The PDK used here is ASAP7 with modified .lib files: the timing, capacitance and power values were changed, while the .lef, .gds and wire RC files are unchanged. All results below are for the modified .lib, and differ from what the original PDK gives.

<file path="src/rtl/pq_pkg.sv">
// Shared types for the heap priority-queue command front-end.
// The count-width helper is shared with the queue so both size occupancy the same way.
package pq_pkg;

    typedef enum logic [1:0] {
        OP_ILLEGAL = 2'b00,
        OP_PUSH    = 2'b01,
        OP_POP     = 2'b10,
        OP_REPLACE = 2'b11
    } op_t;

    typedef enum logic [1:0] {
        IDLE,
        ISSUE,
        GAP
    } sched_state_t;

    function automatic int count_width(input int capacity);
        return $clog2(capacity + 1);
    endfunction

endpackage

</file>
<file path="src/rtl/pq_cmd_fifo.sv">
// Request buffer for the scheduler: a synchronous FIFO whose head is visible combinationally.
// A full FIFO refuses writes even when the head leaves in the same cycle.
module pq_cmd_fifo #(
    parameter int WIDTH = 18,
    parameter int DEPTH = 4
) (
    input  logic             CLK,
    input  logic             RST,
    input  logic             wr_en,
    input  logic [WIDTH-1:0] wr_data,
    input  logic             rd_en,
    output logic [WIDTH-1:0] rd_data,
    output logic             full,
    output logic             empty
);

    localparam int AW = $clog2(DEPTH);

    logic [WIDTH-1:0] mem [DEPTH];
    logic [AW:0]      wr_ptr;
    logic [AW:0]      rd_ptr;
    logic             do_wr;
    logic             do_rd;

    assign full    = (wr_ptr[AW] != rd_ptr[AW]) && (wr_ptr[AW-1:0] == rd_ptr[AW-1:0]);
    assign empty   = (wr_ptr == rd_ptr);
    assign rd_data = mem[rd_ptr[AW-1:0]];
    assign do_wr   = wr_en && !full;
    assign do_rd   = rd_en && !empty;

    always_ff @(posedge CLK) begin
        if (do_wr) begin
            mem[wr_ptr[AW-1:0]] <= wr_data;
        end
    end

    always_ff @(posedge CLK) begin
        if (RST) begin
            wr_ptr <= '0;
            rd_ptr <= '0;
        end else begin
            if (do_wr) begin
                wr_ptr <= wr_ptr + 1'b1;
            end
            if (do_rd) begin
                rd_ptr <= rd_ptr + 1'b1;
            end
        end
    end

endmodule

</file>
<file path="src/rtl/pq_cmd_sched.sv">
// Command front-end for the BRAM heap priority queue: buffers push/pop/replace requests,
// issues them as spaced i_wrt/i_read pulses and returns the pre-removal top as a result stream.
//
//   state | meaning
//   IDLE  | waiting for a request at the FIFO head
//   ISSUE | command pulse on q_wrt/q_read, result and occupancy captured
//   GAP   | heap settling; last GAP cycle may already decide the next head
module pq_cmd_sched
    import pq_pkg::*;
#(
    parameter int DATA_WIDTH = 16,
    parameter int QUEUE_SIZE = 7,
    parameter int FIFO_DEPTH = 4,
    parameter int CMD_GAP    = 8
) (
    input  logic                                  CLK,
    input  logic                                  RST,
    input  logic                                  s_valid,
    output logic                                  s_ready,
    input  logic [1:0]                            s_op,
    input  logic [DATA_WIDTH-1:0]                 s_data,
    output logic                                  q_wrt,
    output logic                                  q_read,
    output logic [DATA_WIDTH-1:0]                 q_data,
    input  logic [DATA_WIDTH-1:0]                 q_top,
    output logic                                  m_valid,
    input  logic                                  m_ready,
    output logic [DATA_WIDTH-1:0]                 m_data,
    output logic [count_width(QUEUE_SIZE)-1:0]    o_count,
    output logic                                  o_err
);

    localparam int              CW        = count_width(QUEUE_SIZE);
    localparam logic [CW-1:0]   COUNT_MAX = CW'(QUEUE_SIZE);
    localparam int              GW        = (CMD_GAP > 1) ? $clog2(CMD_GAP) : 1;
    localparam logic [GW-1:0]   GAP_LOAD  = GW'(CMD_GAP - 1);

    sched_state_t          state;
    logic [GW-1:0]         gap_cnt;
    op_t                   cur_op;

    logic                  fifo_full;
    logic                  fifo_empty;
    logic                  fifo_wr;
    logic                  fifo_rd;
    logic [DATA_WIDTH+1:0] head;
    op_t                   head_op;
    logic [DATA_WIDTH-1:0] head_key;
    logic                  decide;
    logic                  drop;
    logic                  stall;
    logic                  take;
    logic                  issue;

    assign s_ready = !RST && !fifo_full;
    assign fifo_wr = s_valid && s_ready;

    pq_cmd_fifo #(
        .WIDTH (DATA_WIDTH + 2),
        .DEPTH (FIFO_DEPTH)
    ) u_fifo (
        .CLK     (CLK),
        .RST     (RST),
        .wr_en   (fifo_wr),
        .wr_data ({s_op, s_data}),
        .rd_en   (fifo_rd),
        .rd_data (head),
        .full    (fifo_full),
        .empty   (fifo_empty)
    );

    // Deciding in the terminal GAP cycle keeps pulse spacing at CMD_GAP+1.
    always_comb begin
        head_op  = op_t'(head[DATA_WIDTH+1:DATA_WIDTH]);
        head_key = head[DATA_WIDTH-1:0];
        decide   = (state == IDLE) || ((state == GAP) && (gap_cnt == '0));
        drop     = (head_op == OP_ILLEGAL)
                || ((head_op == OP_POP)  && (o_count == '0))
                || ((head_op == OP_PUSH) && (o_count == COUNT_MAX));
        stall    = !drop && ((head_op == OP_POP) || (head_op == OP_REPLACE))
                && m_valid && !m_ready;
        take     = decide && !fifo_empty && !stall;
        issue    = take && !drop;
        fifo_rd  = take;
    end

    always_ff @(posedge CLK) begin
        if (RST) begin
            state   <= IDLE;
            gap_cnt <= '0;
            cur_op  <= OP_PUSH;
            q_wrt   <= 1'b0;
            q_read  <= 1'b0;
            q_data  <= '0;
            m_valid <= 1'b0;
            m_data  <= '0;
            o_count <= '0;
            o_err   <= 1'b0;
        end else begin
            q_wrt  <= 1'b0;
            q_read <= 1'b0;
            o_err  <= 1'b0;
            if (m_valid && m_ready) begin
                m_valid <= 1'b0;
            end

            case (state)
                IDLE: ;
                ISSUE: begin
                    case (cur_op)
                        OP_PUSH: o_count <= o_count + 1'b1;
                        OP_POP: begin
                            o_count <= o_count - 1'b1;
                            m_data  <= q_top;
                            m_valid <= 1'b1;
                        end
                        OP_REPLACE: begin
                            m_data  <= q_top;
                            m_valid <= 1'b1;
                        end
                        default: ;
                    endcase
                    gap_cnt <= GAP_LOAD;
                    state   <= GAP;
                end
                GAP: begin
                    if (gap_cnt != '0) begin
                        gap_cnt <= gap_cnt - 1'b1;
                    end
                end
                default: state <= IDLE;
            endcase

            if (decide) begin
                state <= IDLE;
                if (take && drop) begin
                    o_err <= 1'b1;
                end
                if (issue) begin
                    state  <= ISSUE;
                    q_data <= head_key;
                    if ((head_op == OP_REPLACE) && (o_count == '0)) begin
                        cur_op <= OP_PUSH;
                        q_wrt  <= 1'b1;
                    end else begin
                        cur_op <= head_op;
                        q_wrt  <= (head_op != OP_POP);
                        q_read <= (head_op != OP_PUSH);
                    end
                end
            end
        end
    end

endmodule

</file>
<file path="config.mk">
export PLATFORM = asap7
export DESIGN_NAME = pq_cmd_sched
export DESIGN_NICKNAME = d
export VERILOG_FILES = /design/src/rtl/pq_pkg.sv /design/src/rtl/pq_cmd_fifo.sv /design/src/rtl/pq_cmd_sched.sv
export SDC_FILE = /design/constraint.sdc
export NUM_CORES = 1
export LEC_CHECK = 0
export BC_NLDM_LIB_FILES = /design/modified/asap7sc7p5t_AO_RVT_FF_nldm_211120.lib /design/modified/asap7sc7p5t_INVBUF_RVT_FF_nldm_220122.lib /design/modified/asap7sc7p5t_OA_RVT_FF_nldm_211120.lib /design/modified/asap7sc7p5t_SIMPLE_RVT_FF_nldm_211120.lib /design/modified/asap7sc7p5t_SEQ_RVT_FF_nldm_220123.lib
export BUFFER_PORTS_ARGS = -buffer_cell BUFx4_ASAP7_75t_R
export CORE_ASPECT_RATIO = 1.5
export CORE_MARGIN = 1.5
export CORE_UTILIZATION = 25
export CORNER = BC
export DETAILED_ROUTE_END_ITERATION = 12
export GPL_TIMING_DRIVEN = 0
export SLEW_MARGIN = 20
export SYNTH_ARGS = -nofsm -noshare
export SYNTH_HDL_FRONTEND = slang
export SYNTH_SLANG_ARGS = --single-unit
</file>
<file path="constraint.sdc">
# times in ps, capacitances in fF
create_clock -name CLK -period 354 [get_ports CLK]
set_input_delay 35.4 -clock CLK [delete_from_list [all_inputs] [get_ports CLK]]
set_output_delay 35.4 -clock CLK [all_outputs]
set_load 2 [all_outputs]
</file>
<file path="asap7_excerpts/config.mk">
# From asap7/config.mk (excerpt)
# A value set with ?= is a default, which the design's own settings replace.
export DONT_USE_CELLS          = *x1p*_ASAP7* *xp*_ASAP7*
export DONT_USE_CELLS          += SDF* ICG*
export IO_PLACER_H             ?= M4
export IO_PLACER_V             ?= M5
export MIN_ROUTING_LAYER       ?= M2
export MIN_CLK_ROUTING_LAYER   ?= M4
export MAX_ROUTING_LAYER       ?= M7
</file>
<file path="asap7_excerpts/tech.lef">
# From asap7/lef/asap7_tech_1x_201209.lef (excerpt)
LAYER M2
  TYPE ROUTING ;
  DIRECTION HORIZONTAL ;
  WIDTH 0.018 ;
  PITCH 0.045 0.036 ;
END M2
LAYER M3
  TYPE ROUTING ;
  DIRECTION VERTICAL ;
  PITCH 0.036 ;
  WIDTH 0.018 ;
END M3
LAYER M4
  TYPE ROUTING ;
  DIRECTION HORIZONTAL ;
  PITCH 0.048 ;
  WIDTH 0.024 ;
END M4
LAYER M5
  TYPE ROUTING ;
  DIRECTION VERTICAL ;
  PITCH 0.048 ;
  WIDTH 0.024 ;
END M5
LAYER M6
  TYPE ROUTING ;
  DIRECTION HORIZONTAL ;
  PITCH 0.064 ;
  WIDTH 0.032 ;
END M6
LAYER M7
  TYPE ROUTING ;
  DIRECTION VERTICAL ;
  PITCH 0.064 ;
  WIDTH 0.032 ;
  TYPE ROUTING ;
  DIRECTION VERTICAL ;
END M7
# From asap7/lef/asap7sc7p5t_28_R_1x_220121a.lef (excerpt)
SITE asap7sc7p5t
  CLASS CORE ;
  SIZE 0.054 BY 0.270 ;
END asap7sc7p5t
</file>
<file path="asap7_excerpts/setRC.tcl">
# From asap7/setRC.tcl (excerpt)
# Resistance in kohm and capacitance in fF, per um of wire. Final timing uses extracted values instead.
set_layer_rc -layer M2 -resistance 4.62311E-02 -capacitance 1.84542E-01
set_layer_rc -layer M3 -resistance 3.63251E-02 -capacitance 1.53955E-01
set_layer_rc -layer M4 -resistance 2.03083E-02 -capacitance 1.89434E-01
set_layer_rc -layer M5 -resistance 1.93005E-02 -capacitance 1.71593E-01
set_layer_rc -layer M6 -resistance 1.18619E-02 -capacitance 1.76146E-01
set_layer_rc -layer M7 -resistance 1.25311E-02 -capacitance 1.47030E-01
set_wire_rc -signal -resistance 3.23151E-02 -capacitance 1.73323E-01
set_wire_rc -clock -resistance 5.13971E-02 -capacitance 1.44549E-01
</file>
<file path="asap7_excerpts/modified/cells.lib">
/* Modified .lib (not the original ASAP7 values) */
/* Excerpt of the modified library that the flow read. It holds, for a selection of cell families,
   the type with the most total area after synthesis (run 1). It also covers part of the worst setup
   path after synthesis (run 1). Some of that path's arcs have their delay table, with only the
   index points near the path's slews and loads. Where several tables fit an arc's edges, the
   slowest sets its delay; tables that set no delay on this path are left out. Further tables are
   examples, with their first few index points only. Units and nominal conditions, the same in each
   file, are given once. Other cells, attributes and tables are omitted. */
/* /design/modified/asap7sc7p5t_AO_RVT_FF_nldm_211120.lib (modified) */
library (asap7sc7p5t_AO_RVT_FF_nldm_211120) {
  delay_model : table_lookup;
  capacitive_load_unit (1,ff);
  leakage_power_unit : "1pW";
  time_unit : "1ps";
  voltage_unit : "1V";
  nom_voltage : 0.77;
  lu_table_template (delay_template_7x7_x1) {
    variable_1 : input_net_transition;
    variable_2 : total_output_net_capacitance;
  }
  cell (AO21x1_ASAP7_75t_R) {
    area : 0.08748;
    leakage_power () {
      value : 99.2383;
    }
    pin (Y) {
      direction : output;
      function : "(A1 * A2) + (B)";
    }
    pin (A1) {
      direction : input;
      capacitance : 0.719209;
      rise_capacitance : 0.719209;
      fall_capacitance : 0.709453;
    }
    pin (A2) {
      direction : input;
      capacitance : 0.735641;
      rise_capacitance : 0.735641;
      fall_capacitance : 0.735441;
    }
    pin (B) {
      direction : input;
      capacitance : 0.735977;
      rise_capacitance : 0.727109;
      fall_capacitance : 0.735977;
    }
  }
  cell (AO32x1_ASAP7_75t_R) {
    area : 0.11664;
    pin (Y) {
      direction : output;
      function : "(A1 * A2 * A3) + (B1 * B2)";
      timing () {
        related_pin : "B2";
        timing_sense : positive_unate;
        timing_type : combinational;
        when : "(A1 * A2 * !A3 * B1)";
        cell_rise (delay_template_7x7_x1) {
          index_1 ("5, 10, 20, 40");
          index_2 ("1.44, 2.88");
          values ( \
            "27.9854, 34.6749", \
            "29.3157, 36.0001", \
            "31.8672, 38.557", \
            "35.8124, 42.5961" \
          );
        }
      }
    }
    pin (A1) {
      direction : input;
      capacitance : 0.644882;
      rise_capacitance : 0.639198;
      fall_capacitance : 0.644882;
    }
    pin (A2) {
      direction : input;
      capacitance : 0.544895;
      rise_capacitance : 0.544895;
      fall_capacitance : 0.54101;
    }
    pin (A3) {
      direction : input;
      capacitance : 0.60024;
      rise_capacitance : 0.60024;
      fall_capacitance : 0.596045;
    }
    pin (B1) {
      direction : input;
      capacitance : 0.563654;
      rise_capacitance : 0.562784;
      fall_capacitance : 0.563654;
    }
    pin (B2) {
      direction : input;
      capacitance : 0.513983;
      rise_capacitance : 0.513983;
      fall_capacitance : 0.508028;
    }
  }
}
/* /design/modified/asap7sc7p5t_INVBUF_RVT_FF_nldm_220122.lib (modified) */
library (asap7sc7p5t_INVBUF_RVT_FF_nldm_211120) {
  lu_table_template (delay_template_7x7_x1) {
    variable_1 : input_net_transition;
    variable_2 : total_output_net_capacitance;
  }
  cell (BUFx2_ASAP7_75t_R) {
    area : 0.0729;
    leakage_power () {
      value : 84.3692;
    }
    pin (Y) {
      direction : output;
      function : "A";
    }
    pin (A) {
      direction : input;
      capacitance : 0.698221;
      rise_capacitance : 0.698221;
      fall_capacitance : 0.697814;
    }
  }
  cell (BUFx6f_ASAP7_75t_R) {
    area : 0.1458;
    pin (Y) {
      direction : output;
      function : "A";
      timing () {
        related_pin : "A";
        timing_sense : positive_unate;
        timing_type : combinational;
        cell_rise (delay_template_7x7_x1) {
          index_1 ("10, 20, 40, 80");
          index_2 ("5.76, 11.52, 23.04");
          values ( \
            "19.2122, 23.0852, 30.2579", \
            "22.6101, 26.4999, 33.716", \
            "27.2932, 31.2804, 38.4941", \
            "33.4226, 37.543, 44.7679" \
          );
        }
      }
    }
    pin (A) {
      direction : input;
      capacitance : 1.61312;
      rise_capacitance : 1.61312;
      fall_capacitance : 1.60884;
    }
  }
  cell (INVx1_ASAP7_75t_R) {
    area : 0.04374;
    leakage_power () {
      value : 21.8529;
    }
    pin (Y) {
      direction : output;
      function : "!A";
    }
    pin (A) {
      direction : input;
      capacitance : 0.977714;
      rise_capacitance : 0.97766;
      fall_capacitance : 0.977714;
    }
  }
  cell (INVx5_ASAP7_75t_R) {
    area : 0.10206;
    pin (Y) {
      direction : output;
      function : "!A";
      timing () {
        related_pin : "A";
        timing_sense : negative_unate;
        timing_type : combinational;
        cell_rise (delay_template_7x7_x1) {
          index_1 ("10, 20, 40");
          index_2 ("5.76, 11.52, 23.04");
          values ( \
            "10.2871, 14.3785, 22.4649", \
            "13.4882, 18.6796, 26.9671", \
            "17.8339, 24.8726, 35.4406" \
          );
        }
      }
    }
    pin (A) {
      direction : input;
      capacitance : 4.61664;
      rise_capacitance : 4.61664;
      fall_capacitance : 4.60765;
    }
  }
}
/* /design/modified/asap7sc7p5t_OA_RVT_FF_nldm_211120.lib (modified) */
library (asap7sc7p5t_OA_RVT_FF_nldm_211120) {
  lu_table_template (delay_template_7x7_x1) {
    variable_1 : input_net_transition;
    variable_2 : total_output_net_capacitance;
  }
  power_lut_template (power_template_7x7_x1) {
    variable_1 : input_transition_time;
    variable_2 : total_output_net_capacitance;
  }
  cell (OA211x2_ASAP7_75t_R) {
    area : 0.11664;
    pin (Y) {
      direction : output;
      function : "(A1 * B * C) + (A2 * B * C)";
      timing () {
        related_pin : "B";
        timing_sense : positive_unate;
        timing_type : combinational;
        when : "(A1 * A2 * C)";
        cell_fall (delay_template_7x7_x1) {
          index_1 ("5, 10");
          index_2 ("1.44, 2.88");
          values ( \
            "36.5664, 40.6832", \
            "38.8309, 42.943" \
          );
        }
      }
    }
    pin (A1) {
      direction : input;
      capacitance : 0.562813;
      rise_capacitance : 0.558105;
      fall_capacitance : 0.562813;
    }
    pin (A2) {
      direction : input;
      capacitance : 0.593236;
      rise_capacitance : 0.59287;
      fall_capacitance : 0.593236;
    }
    pin (B) {
      direction : input;
      capacitance : 0.454498;
      rise_capacitance : 0.454498;
      fall_capacitance : 0.447503;
    }
    pin (C) {
      direction : input;
      capacitance : 0.465151;
      rise_capacitance : 0.465151;
      fall_capacitance : 0.456708;
    }
  }
  cell (OA21x2_ASAP7_75t_R) {
    area : 0.10206;
    leakage_power () {
      value : 131.416;
    }
    pin (Y) {
      direction : output;
      function : "(A1 * B) + (A2 * B)";
      internal_power () {
        related_pin : "B";
        when : "(!A1 * A2)";
        rise_power (power_template_7x7_x1) {
          index_1 ("5, 10, 20");
          index_2 ("1.44, 2.88, 5.76");
          values ( \
            "0.17688, 0.185066, 0.194187", \
            "0.172074, 0.179716, 0.189322", \
            "0.168199, 0.173668, 0.177037" \
          );
        }
      }
    }
    pin (A1) {
      direction : input;
      capacitance : 0.643091;
      rise_capacitance : 0.634525;
      fall_capacitance : 0.643091;
    }
    pin (A2) {
      direction : input;
      capacitance : 0.67443;
      rise_capacitance : 0.67443;
      fall_capacitance : 0.674358;
    }
    pin (B) {
      direction : input;
      capacitance : 0.661774;
      rise_capacitance : 0.661774;
      fall_capacitance : 0.654422;
    }
  }
}
/* /design/modified/asap7sc7p5t_SIMPLE_RVT_FF_nldm_211120.lib (modified) */
library (asap7sc7p5t_SIMPLE_RVT_FF_nldm_250407) {
  lu_table_template (delay_template_7x7) {
    variable_1 : input_net_transition;
    variable_2 : total_output_net_capacitance;
  }
  power_lut_template (power_template_7x7) {
    variable_1 : input_transition_time;
    variable_2 : total_output_net_capacitance;
  }
  cell (AND3x1_ASAP7_75t_R) {
    area : 0.08748;
    cell_leakage_power : 68.3512;
    leakage_power () {
      value : 68.3512;
    }
    pin (Y) {
      direction : output;
      function : "(A * B * C)";
      timing () {
        related_pin : "A";
        timing_sense : positive_unate;
        timing_type : combinational;
        cell_rise (delay_template_7x7) {
          index_1 ("5, 10");
          index_2 ("0.72, 1.44, 2.88");
          values ( \
            "20.524, 23.8597, 29.5556", \
            "22.1603, 25.4774, 31.1644" \
          );
        }
      }
    }
    pin (A) {
      direction : input;
      capacitance : 0.986516;
      rise_capacitance : 0.985157;
      fall_capacitance : 0.986516;
    }
    pin (B) {
      direction : input;
      capacitance : 0.924795;
      rise_capacitance : 0.924795;
      fall_capacitance : 0.907927;
    }
    pin (C) {
      direction : input;
      capacitance : 0.97458;
      rise_capacitance : 0.97458;
      fall_capacitance : 0.956552;
    }
  }
  cell (MAJx2_ASAP7_75t_R) {
    area : 0.13122;
    cell_leakage_power : 99.2873;
    leakage_power () {
      value : 99.2873;
    }
    pin (Y) {
      direction : output;
      function : "(A * B) + (A * C) + (B * C)";
      timing () {
        related_pin : "A";
        timing_sense : positive_unate;
        timing_type : combinational;
        cell_rise (delay_template_7x7) {
          index_1 ("5, 10, 20");
          index_2 ("1.44, 2.88");
          values ( \
            "23.9465, 27.6513", \
            "26.0277, 29.7268", \
            "30.1447, 33.8328" \
          );
        }
      }
    }
    pin (A) {
      direction : input;
      capacitance : 0.96373;
      rise_capacitance : 0.96373;
      fall_capacitance : 0.963283;
    }
    pin (B) {
      direction : input;
      capacitance : 1.82602;
      rise_capacitance : 1.80989;
      fall_capacitance : 1.82602;
    }
    pin (C) {
      direction : input;
      capacitance : 1.57251;
      rise_capacitance : 1.56878;
      fall_capacitance : 1.57251;
    }
  }
  cell (NAND2x1_ASAP7_75t_R) {
    area : 0.08748;
    cell_leakage_power : 94.1994;
    leakage_power () {
      value : 94.1994;
    }
    pin (Y) {
      direction : output;
      function : "(!A) + (!B)";
      timing () {
        related_pin : "B";
        timing_sense : negative_unate;
        timing_type : combinational;
        cell_fall (delay_template_7x7) {
          index_1 ("5, 10, 20");
          index_2 ("0.72, 1.44");
          values ( \
            "5.02882, 6.54354", \
            "6.15245, 7.96638", \
            "7.45121, 9.85908" \
          );
        }
      }
      internal_power () {
        related_pin : "B";
        rise_power (power_template_7x7) {
          index_1 ("5, 10");
          index_2 ("0.72, 1.44, 2.88");
          values ( \
            "0.279711, 0.305815, 0.329699", \
            "0.255113, 0.277761, 0.304103" \
          );
        }
      }
    }
    pin (A) {
      direction : input;
      capacitance : 1.28399;
      rise_capacitance : 1.28399;
      fall_capacitance : 1.24392;
    }
    pin (B) {
      direction : input;
      capacitance : 1.28585;
      rise_capacitance : 1.28394;
      fall_capacitance : 1.28585;
    }
  }
  cell (NOR3x1_ASAP7_75t_R) {
    area : 0.16038;
    cell_leakage_power : 41.6986;
    leakage_power () {
      value : 41.6986;
    }
    pin (Y) {
      direction : output;
      function : "(!A * !B * !C)";
      timing () {
        related_pin : "A";
        timing_sense : negative_unate;
        timing_type : combinational;
        cell_rise (delay_template_7x7) {
          index_1 ("5, 10");
          index_2 ("0.72, 1.44, 2.88");
          values ( \
            "8.44834, 11.0477, 16.0448", \
            "10.1642, 12.7983, 17.8095" \
          );
        }
      }
    }
    pin (A) {
      direction : input;
      capacitance : 1.47829;
      rise_capacitance : 1.47829;
      fall_capacitance : 1.47344;
    }
    pin (B) {
      direction : input;
      capacitance : 1.43838;
      rise_capacitance : 1.38764;
      fall_capacitance : 1.43838;
    }
    pin (C) {
      direction : input;
      capacitance : 1.39792;
      rise_capacitance : 1.34165;
      fall_capacitance : 1.39792;
    }
  }
  cell (OR2x2_ASAP7_75t_R) {
    area : 0.08748;
    cell_leakage_power : 81.1672;
    leakage_power () {
      value : 81.1672;
    }
    pin (Y) {
      direction : output;
      function : "(A) + (B)";
      timing () {
        related_pin : "A";
        timing_sense : positive_unate;
        timing_type : combinational;
        cell_rise (delay_template_7x7) {
          index_1 ("5, 10");
          index_2 ("1.44, 2.88");
          values ( \
            "25.7107, 29.9502", \
            "28.5199, 32.7485" \
          );
        }
      }
    }
    pin (A) {
      direction : input;
      capacitance : 0.832473;
      rise_capacitance : 0.814191;
      fall_capacitance : 0.832473;
    }
    pin (B) {
      direction : input;
      capacitance : 0.829461;
      rise_capacitance : 0.829461;
      fall_capacitance : 0.828633;
    }
  }
  cell (XNOR2x2_ASAP7_75t_R) {
    area : 0.16038;
    cell_leakage_power : 100.337;
    leakage_power () {
      value : 100.337;
    }
    pin (Y) {
      direction : output;
      function : "(A * B) + (!A * !B)";
      timing () {
        related_pin : "A";
        timing_sense : non_unate;
        timing_type : combinational;
        cell_rise (delay_template_7x7) {
          index_1 ("5, 10");
          index_2 ("1.44, 2.88, 5.76");
          values ( \
            "20.7353, 23.0027, 27.0735", \
            "21.8907, 24.1635, 28.2302" \
          );
        }
      }
    }
    pin (A) {
      direction : input;
      capacitance : 1.47185;
      rise_capacitance : 1.46313;
      fall_capacitance : 1.47185;
    }
    pin (B) {
      direction : input;
      capacitance : 1.3795;
      rise_capacitance : 1.3795;
      fall_capacitance : 1.24878;
    }
  }
}
/* /design/modified/asap7sc7p5t_SEQ_RVT_FF_nldm_220123.lib (modified) */
library (asap7sc7p5t_SEQ_RVT_FF_nldm_220123) {
  lu_table_template (delay_template_7x7) {
    variable_1 : input_net_transition;
    variable_2 : total_output_net_capacitance;
  }
  power_lut_template (passive_power_template_7x1) {
    variable_1 : input_transition_time;
  }
  cell (DFFHQNx1_ASAP7_75t_R) {
    area : 0.2916;
    leakage_power () {
      value : 120.558;
    }
    pin (QN) {
      direction : output;
      function : "IQN";
      timing () {
        related_pin : "CLK";
        timing_sense : non_unate;
        timing_type : rising_edge;
        cell_fall (delay_template_7x7) {
          index_1 ("5, 10, 20");
          index_2 ("1.44, 2.88");
          values ( \
            "47.5994, 55.2821", \
            "49.6317, 57.3163", \
            "53.244, 60.9205" \
          );
        }
      }
    }
    pin (CLK) {
      direction : input;
      capacitance : 0.783015;
      rise_capacitance : 0.776174;
      fall_capacitance : 0.783015;
      internal_power () {
        when : "(!D * !QN)";
        fall_power (passive_power_template_7x1) {
          index_1 ("5, 10, 20");
          values ( \
            "0.437963, 0.434428, 0.431281" \
          );
        }
      }
    }
    pin (D) {
      direction : input;
      capacitance : 0.932025;
      rise_capacitance : 0.932025;
      fall_capacitance : 0.928884;
    }
    ff (IQN,IQNN) {
      clocked_on : "CLK";
      next_state : "!D";
    }
  }
}
</file>
Results with the modified .lib:
# Cells and area after synthesis (run 1), for the excerpt's cell types
[synth_cells_by_type]
columns = ["cell_type", "n", "area_um2"]
rows = [
  ["DFFHQNx1", 126, 36.742],
  ["NAND2x1", 129, 11.285],
  ["OA21x2", 76, 7.757],
  ["OA211x2", 51, 5.949],
  ["INVx1", 65, 2.843],
  ["BUFx2", 31, 2.260],
  ["AO21x1", 25, 2.187],
  ["OR2x2", 19, 1.662],
  ["XNOR2x2", 7, 1.123],
  ["AND3x1", 10, 0.875],
  ["NOR3x1", 3, 0.481],
  ["BUFx6f", 3, 0.437],
  ["AO32x1", 2, 0.233],
  ["MAJx2", 1, 0.131],
  ["INVx5", 1, 0.102],
  ["types not in the excerpt (15)", 72, 8.646],
  ["total", 621, 82.712],
]

# Worst setup path after synthesis (run 1), arc by arc
# OpenSTA, ideal clock, no wires.
[synth_path_start]
path_kind = "reg2reg"
launch_clock_arrival_ps = 0.0
[synth_path_arcs]
columns = ["cell_type", "pins", "edge_in_out", "input_transition_ps", "fanout", "output_load_fF", "arc_delay_ps", "out_arrival_ps"]
rows = [
  ["DFFHQNx1", "CLK -> QN", "rise -> fall", 0.0, 1, 1.61, 46.5, 46.5],
  ["BUFx6f", "A -> Y", "fall -> fall", 24.2, 9, 11.01, 28.6, 75.1],
  ["INVx5", "A -> Y", "fall -> rise", 17.5, 4, 6.41, 13.3, 88.4],
  ["BUFx12f", "A -> Y", "rise -> rise", 16.2, 10, 9.84, 21.5, 109.8],
  ["AO211x2", "A2 -> Y", "rise -> rise", 12.8, 3, 2.34, 33.8, 143.6],
  ["AO32x1", "B2 -> Y", "rise -> rise", 18.2, 2, 1.45, 31.5, 175.1],
  ["AO221x1", "A1 -> Y", "rise -> rise", 20.5, 1, 1.61, 39.6, 214.6],
  ["BUFx6f", "A -> Y", "rise -> rise", 21.6, 9, 12.85, 27.7, 242.4],
  ["BUFx12f", "A -> Y", "rise -> rise", 22.0, 10, 12.84, 24.4, 266.8],
  ["NAND2x1", "B -> Y", "rise -> fall", 15.3, 1, 0.45, 6.0, 272.8],
  ["OA211x2", "B -> Y", "fall -> fall", 7.8, 1, 0.93, 36.4, 309.2],
]
[synth_capture]
arrival_ps = 309.2
required_time_ps = 338.3
slack_ps = 29.1

Results with the modified .lib:
==> qor.csv, run 1 <==
metric;value;unit
synth_top_area_cell;DFFHQNx1;
ctsRootBufferMaster;BUFx8;
multi_input_area;39.3;um^2
clockPowerShare;32.2;%
slowest_stage;DFFHQNx1;
slew_headroom;74.4;%
hold_viol_final;0;
die_w;17.9;um
fin_tns_setup;0;ps
pin_count;78;
utilization;33.3;%
fin_ws;9.87;ps
min_path_cells;3;
grt_start_max_net_pins;17;
cts.sinks;126;
synth.distinct_cells;30;
htreeDepth;4;
clock_path_buffers;2;
wl_m3;957;um
cp.arrival;419;ps
avgSynthCellArea;0.133;um^2
wirelength;1850;um
max_freq;2.91;GHz
clk_pin_slew;15;ps
cp_max_fo;10;
finalCritPeriodShare;97.2;%
num_rows;82;
die_area;451;um^2
drive_gt1_share;49.1;%
insertion_delay;89;ps
cp_slowest_stage_delay;54;ps
dp_hpwl;1340;um
mappedNetlistArea;82.7;um^2
netSwitchingPower;1.05;mW
worstReg2RegEnd;q_data[11]$_SDFFE_PP0P_;
vias_per_cell;5.91;
synth.most_common_cell;NAND2x1;
r2r_cells;10;
cp-start-kind;flip-flop;
grt_use_total;5.15;%
synth_top_area_share;44.4;%
combPwrFrac;41.4;%
ys_seq_elements;126;
min_from;q_top[8];
worst_pin_slew;81.9;ps
min_period;344;ps
reg2reg_slack;10;ps
fp.dieH;25.3;um
final_max_slew_viol_count;0;
cp_top_family;compound AO/OA/AOI/OAI gates;
preCtsSetupSlack;1.23;ps
min_to;m_data[8]$_SDFFE_PP0P_;
syn2layout_area_growth;32.0;%
rsz0062_at_grt;false;
n_antenna_cell;0;
routed-wl-m4;120;um
switching_share;43.5;%
start_util;25.2;%
port_buffers;76;
cts_tree;built;
first_global_vias;5462;
syn_inst;621;
m2_length;720;um
postCtsSetupRepairBufs;0;
finish.net_count;825;
setup_violations;0;
crit_type;reg2reg;
clock_skew;7.95;ps
worstPathRequired;429;ps
critPathBufInv;5;
async_reset_ff_share;0;%
core;328;um^2
drtPass1Iterations;4;
status;completed;
power_frac_seq;26.3;%
path_cells;BUFx6f -> INVx5 -> BUFx12f -> AO211x2 -> AO32x1 -> AO221x1 -> BUFx6f -> BUFx12f -> NAND2x1 -> OA211x2;
gp_congestion;0.515;
route.detailed.drc;0;
n_fill_cell;1512;
drtIter0Drc;56;
grt_pass1_wl;2910;um
ys.flop_type;DFFHQNx1;
post_drt_wl_per_cell;1.92;um
hold_path_class;in2reg;
synth_common_cells;NAND2x1 (129), DFFHQNx1 (126), OA21x2 (76);
yosysSeqAreaShare;44.4;%
cts_buffers;17;
vias;5702;
final-seq-area;36.8;um^2
final_antenna_net_count;0;
overflow;0;
crit_path_end_kind;flip-flop;
maxCapViolCount;0;
peakVddDrop;0.00655;V
p_leak;69.8;nW
synth_nets;659;
ys_warn_count;1;
internal_power;1.37;mW
synth_area_leaders;DFFHQNx1 (44%), NAND2x1 (14%), OA21x2 (9.4%), OA211x2 (7.2%), INVx1 (3.4%);
power_density;22200;nW/um^2
placed cells by master (no fill, tap or decap), types with 7 or more instances in the layout:
cell,instances
NAND2x1,129
OAI21x1,19
BUFx3,8
BUFx4,76
OR3x1,11
AND2x2,9
OA21x2,76
AO21x1,25
BUFx2,99
XNOR2x2,7
OR2x2,19
INVx1,65
OA211x2,51
AND3x1,10
BUFx16f,24
DFFHQNx1,125
worst register-to-register path, stage by stage (launching register included):
cell      delay, ps
DFFHQNx1         54
BUFx6f           28
INVx5            15
BUFx12f          23
AO211x2          33
AO32x1           41
AO221x1          38
BUFx6f           29
BUFx12f          28
NAND2x1          13
OA211x2          31
sequential cells by signal, summed over array words and instances (netlist names), 3 cells and up, named ones only:
signal and flops:
u_fifo.mem 72, gap_cnt 3, o_count 3, u_fifo.rd_ptr 3
q_data 16, u_fifo.wr_ptr 3, m_data 16
logic make-up (layout without fill, tap and decap cells):
group                      after synthesis  count (layout)  synth area share [%]
xor gates and xnor gates                 9               9                  1.75
AOI/OAI and AO/OA                      184             184                  24.6
adders and majority gates                1               1                 0.159
and+or+nand+nor                        193             193                  20.9
buffers and inverters                  108             287                  8.09
DFF                                    126             126                  44.4
cell type report:
type / count / share of cell area, %
buffer: 42 / 3.53
clock buffer: 27 / 7.43
clock inverter: 5 / 0.481
inverter: 66 / 2.70
multi-input combinational: 387 / 36.0
sequential: 126 / 33.7
tap: 164 / 4.38
timing repair buffer: 147 / 11.8
timing repair:
| action | 4_1_cts | 5_1_grt |
|---|---|---|
| hold buffers | 63 | 8 |
| cloned | 0 | 0 |
| endpoints found under the setup margin | 1 | 45 |
| pin swaps | 0 | 0 |
| resized for setup | 1 | 5 |
| hold endpoints to repair | 98 | 11 |
per-stage QoR:
stage               hold WS [ps]  instances  instance area (um^2)  power, mW
finish                      2.55        964                   109       2.42
global route               0.203        964                   109       2.51
CTS                       0.0693        956                   108       2.44
detailed placement          61.8        861                  95.3       1.64
global placement            61.2        861                  95.3       1.64
floorplan                   45.3        621                  82.7       1.49
layer usage:
metal / vias to the layer above / global-route usage [%]
M7: - / 0
M6: 2 / 0.0409
M5: 2 / 1.91
M4: 47 / 1.56
M3: 210 / 10.9
M2: 3057 / 10.6
M1: 2384 / -
worst max-delay path by stage:
stage,startpoint,endpoint,slack (ps),cells past startpoint
after floorplan,flip-flop,q_data[11]$_SDFFE_PP0P_,29,10
after global placement,u_fifo.wr_ptr[1]$_SDFFE_PP0P_,u_fifo.mem[3][15]$_DFFE_PP_,4,8
after detailed placement,u_fifo.wr_ptr[1]$_SDFFE_PP0P_,u_fifo.mem[3][15]$_DFFE_PP_,1,8
after CTS,u_fifo.wr_ptr[1]$_SDFFE_PP0P_,u_fifo.mem[2][1]$_DFFE_PP_,2,8
after global routing,flip-flop,q_data[11]$_SDFFE_PP0P_,0.08,10
final,flip-flop,q_data[11]$_SDFFE_PP0P_,10,10
power groups by stage:
stage | clock [mW] | sequential [mW] | combinational (mW)
floorplan | 0 | 0.638 | 0.852
global placement | 0 | 0.650 | 0.990
detailed placement | 0 | 0.649 | 0.994
CTS | 0.789 | 0.639 | 1.01
global route | 0.809 | 0.648 | 1.05
finish | 0.781 | 0.637 | 1.00
Power figures use the tool's default switching activity.
==> inputs of run 2 (changes only) <==
--- a/config.mk
+++ b/config.mk
@@ -14,4 +14,5 @@
 export DETAILED_ROUTE_END_ITERATION = 12
 export GPL_TIMING_DRIVEN = 0
+export PLACE_DENSITY_LB_ADDON = 0.08
 export SLEW_MARGIN = 20
 export SYNTH_ARGS = -nofsm -noshare
==> constraint.sdc (replaced) <==
# times in ps, capacitances in fF
create_clock -name CLK -period 354 [get_ports CLK]
set_input_delay 35.4 -clock CLK [delete_from_list [all_inputs] [get_ports CLK]]
set_output_delay 35.4 -clock CLK [all_outputs]
set_load 0.5 [all_outputs]
Results with the modified .lib:
==> run 2 against run 1 <==
Worst setup slack got worse by 0.29 ps. Largest cell class unchanged. Non-clock buffer count up 8. Core utilization down 0.12 points. Combinational power is essentially flat. Maximum frequency about the same. Power is 2.4% lower. Die area stayed put. Global-route usage grew 0.51 points.
==> qor.csv, run 2 (synthesis gave the netlist of run 1 again) <==
metric;value;unit
status;completed;
peakVddDrop;0.00582;V
drtPass1Iterations;2;
clock_skew;8.14;ps
route.detailed.drc;0;
num_rows;82;
final_antenna_net_count;0;
cts_buffers;17;
post_drt_wl_per_cell;2.15;um
finish.net_count;833;
gp_congestion;0.527;
port_buffers;76;
min_period;344;ps
max_freq;2.90;GHz
cp-start-kind;flip-flop;
grt_start_max_net_pins;17;
combPwrFrac;43.0;%
clk_pin_slew;16;ps
n_antenna_cell;0;
finalCritPeriodShare;97.3;%
insertion_delay;89;ps
power_density;21700;nW/um^2
dp_hpwl;1510;um
cp_max_fo;10;
overflow;0;
drtIter0Drc;40;
slew_headroom;72.9;%
worst_pin_slew;86.7;ps
syn2layout_area_growth;31.5;%
vias;5820;
layout.cells.most_common;NAND2x1;
maxCapViolCount;0;
setup_violations;0;
n_fill_cell;1551;
finalNonFillerCells;972;
utilization;33.2;%
ctsRootBufferMaster;BUFx8;
netSwitchingPower;1.04;mW
final_cell_mix;NAND2x1 (129), DFFHQNx1 (125), BUFx2 (101), OA21x2 (76), BUFx4 (76);
cts.sinks;126;
die_w;17.9;um
wirelength;2090;um
internal_power;1.33;mW
switching_share;43.9;%
htreeDepth;4;
vias_per_cell;5.99;
final_max_slew_viol_count;0;
p_leak;69.4;nW
clockPowerShare;29.9;%
start_util;25.2;%
cp.arrival;417;ps
core;328;um^2
place_inst;861;
power_frac_seq;27.0;%
grt_use_total;5.66;%
crit_path_end_kind;flip-flop;
worstPathRequired;426;ps
fp.dieH;25.3;um
crit_type;reg2reg;
fin_tns_setup;0;ps
clock_path_buffers;2;
hold_path_class;in2reg;
first_global_vias;5679;
pin_count;78;
die_area;451;um^2
drive_gt1_share;49.9;%
cts_tree;built;
grt_pass1_wl;3150;um
largest_reg_flops;72;
hold_viol_final;0;
==> run 2: cell count changes in the layout (fill, tap and decap cells not counted) <==
cell	change
BUFx16f	-5
BUFx3	+6
BUFx2	+2
BUFx6f	+4
AO221x2	+1
INVx6	-2
INVx3	+4
AO221x1	-1
BUFx4f	-1
INVx2	+1
INVx1	-1
==> run 2: final cells by class <==
type,count,area [um^2],share of cell area [%]
Buffer,42,3.89,3.58
Clock buffer,25,6.94,6.38
Clock inverter,7,0.583,0.536
Inverter,66,2.96,2.72
Multi-Input combinational cell,387,39.3,36.1
Sequential cell,126,36.8,33.8
Tap cell,164,4.78,4.40
Timing Repair Buffer,155,13.6,12.5
==> run 2: final timing paths <==
path	startpoint	endpoint	slack, ps	cells after the start
max	flip-flop	q_data[9]$_SDFFE_PP0P_	10	10
min	s_valid	u_fifo.wr_ptr[0]$_SDFFE_PP0P_	6	4
max reg2reg	flip-flop	q_data[9]$_SDFFE_PP0P_	10	10
min reg2reg	u_fifo.mem[2][4]$_DFFE_PP_	u_fifo.mem[2][4]$_DFFE_PP_	62	2
==> run 2: repair_timing <==
item,in CTS,in global routing
setup buffers,0,5
gates resized for setup,5,5
cloned,0,1
hold endpoints to repair,98,4
pin swaps,0,2
endpoints found under the setup margin,31,42
hold buffers,69,4
==> run 2: worst max-delay path, stage by stage (launching register included) <==
cell and delay [ps]:
DFFHQNx1 55, BUFx6f 27, INVx5 13, BUFx12f 23, AO211x2 31, AO32x1 39, AO221x2 45, BUFx6f 25
BUFx12f 23, NAND2x1 9, OA211x2 30
==> run 2: through the flow <==
stage | hold slack (ps) | area, um^2 | worst slack, ps | power (mW)
floorplan | 45.3 | 82.7 | 29.1 | 1.47
global placement | 61.5 | 95.3 | 0.00661 | 1.64
detailed placement | 61.1 | 95.3 | -2.80 | 1.64
CTS | 0.0216 | 108 | 1.10 | 2.37
global route | 3.53 | 109 | -0.453 | 2.46
finish | 5.57 | 109 | 9.58 | 2.36
==> run 2: power by group through the flow <==
stage          combinational [mW]  clock (mW)  sequential [mW]
6_report                     1.02       0.708            0.639
3_3_place_gp                0.988           0            0.650
4_1_cts                      1.01       0.719            0.640
3_5_place_dp                0.991           0            0.651
5_1_grt                      1.08       0.736            0.649
2_1_floorplan               0.831           0            0.638
==> run 2: per-layer routing <==
| metal | routed length, um | track usage (%) |
|---|---|---|
| M7 | 0 | 0 |
| M6 | 0 | 0 |
| M5 | 46 | 1.69 |
| M4 | 109 | 1.82 |
| M3 | 1060 | 11.9 |
| M2 | 868 | 12.1 |
==> inputs of run 3 (changes only) <==
Settings changed: GPL_TIMING_DRIVEN 0 to unset.
Results with the modified .lib:
==> run 3 against run 2 <==
Worst setup slack improved by 0.081 ps. Non-clock buffer count down 20. Sequential share of layout area increased by 0.58 points. Critical path type unchanged. Worst hold slack got worse by 1.8 ps.
==> qor.csv, run 3 (synthesis gave the netlist of run 1 again) <==
metric;value;unit
min_period;344;ps
maxCapViolCount;0;
cts.sinks;126;
n_fill_cell;1509;
route.detailed.drc;0;
crit_path_end_kind;flip-flop;
fin_area;107;um^2
finish.net_count;813;
multi_input_area;39.4;um^2
die_w;17.9;um
p_leak;68.0;nW
drtIter0Drc;59;
cts_tree;built;
htreeDepth;4;
status;completed;
crit_type;reg2reg;
vias_per_cell;5.93;
clk_pin_slew;15;ps
layout.cells.most_common;NAND2x1;
grt_start_max_net_pins;45;
whs;3.78;ps
first_global_vias;5348;
drtPass1Iterations;3;
slew_headroom;61.9;%
fp.dieH;25.3;um
core;328;um^2
drive_gt1_share;49.0;%
fin_tns_setup;0;ps
syn2layout_area_growth;29.3;%
final_max_slew_viol_count;0;
gp_congestion;0.505;
num_rows;82;
cp_max_fo;12;
cts_buffers;17;
cts_resized;0;
post_drt_wl_per_cell;1.94;um
hold_viol_final;0;
grt_pass1_wl;2890;um
grt_use_m2;11.4;%
slowest_stage;DFFHQNx2;
cp_slowest_stage_delay;83;ps
rsz0062_at_grt;false;
grt_use_total;5.06;%
die_area;451;um^2
power_density;21500;nW/um^2
worstPathRequired;424;ps
port_buffers;77;
use_m3;9.93;%
insertion_delay;88;ps
worst_pin_slew;122;ps
pin_count;78;
final_antenna_net_count;0;
preCtsSetupSlack;8.07;ps
vias;5629;
path_cells;AND2x2 -> AO211x2 -> AO32x1 -> AO221x2 -> BUFx6f -> NAND2x1 -> OA211x2;
wirelength;1850;um
dp_hpwl;1280;um
overflow;0;
busiest_layer;M2;
cp-start-kind;flip-flop;
setup_violations;0;
ctsRootBufferMaster;BUFx8;
largest_reg_flops;72;
peakVddDrop;0.00741;V
clock_skew;7.51;ps
hold_path_class;in2reg;
n_antenna_cell;0;
final_cell_mix;NAND2x1 (129), DFFHQNx1 (125), BUFx4 (77), OA21x2 (76), BUFx2 (70);
final-seq-area;36.8;um^2
max_freq;2.90;GHz
clock_path_buffers;2;
place_area;94.5;um^2
fin_ws;9.66;ps
cp.arrival;415;ps
finalCritPeriodShare;97.3;%
grt_use_m4;1.74;%
start_util;25.2;%
run 3: changes by cell type in the layout (fill, tap and decap cells not counted), sizes merged:
cell and delta:
INV -2, BUF -20
run 3: final cells by class:
type / count / area share (%)
multi-input cells: 387 / 36.8
well taps: 164 / 4.47
repair buffers: 177 / 14.9
clock buffers: 25 / 6.38
inverters: 66 / 2.75
flip-flops and latches: 126 / 34.4
clock inverters: 5 / 0.341
run 3: metal layers:
metal / vias to the layer above / routed length [um] / share of wire (%)
M1: 2358 / - / -
M2: 3057 / 795 / 43
M3: 175 / 892 / 48
M4: 39 / 108 / 5.9
M5: 0 / 50 / 2.7
M6: 0 / 0 / 0
M7: - / 0 / 0
run 3: what timing repair did:
action | in CTS | in global routing
hold buffers | 63 | 6
endpoints found under the hold margin | 97 | 6
setup buffers | 0 | 2
setup endpoints to repair | 0 | 11
run 3: report_power, final:
group	internal (mW)	total, mW	switching [mW]
registers	0.489	0.645	0.156
logic	0.480	0.980	0.500
clock network	0.333	0.677	0.344
run 3: stage by stage:
| stage | total power, mW | util [%] | std cells |
|---|---|---|---|
| 6_report | 2.30 | 32.7 | 950 |
| 5_1_grt | 2.40 | 32.7 | 950 |
| 4_1_cts | 2.32 | 32.4 | 941 |
| 3_5_place_dp | 1.62 | 28.8 | 848 |
| 3_3_place_gp | 1.61 | 28.8 | 848 |
| 2_1_floorplan | 1.47 | - | 621 |
run 3: critical path: cells and delay by family, from the launching register on:
kind	cells	cell delay (ps)
AOI/OAI and AO/OA	4	156
DFF	1	83
and+or+nand+nor	2	47
buffers and inverters	1	35
run 3: worst paths after layout:
| path | startpoint | to | slack (ps) | cells after the start |
|---|---|---|---|---|
| worst max register to register | flip-flop | q_data[12]$_SDFFE_PP0P_ | 10 | 7 |
| worst min register to register | u_fifo.mem[2][4]$_DFFE_PP_ | u_fifo.mem[2][4]$_DFFE_PP_ | 62 | 2 |
| worst min-delay path | q_top[6] | m_data[6]$_SDFFE_PP0P_ | 4 | 3 |
| worst max-delay path | flip-flop | q_data[12]$_SDFFE_PP0P_ | 10 | 7 |
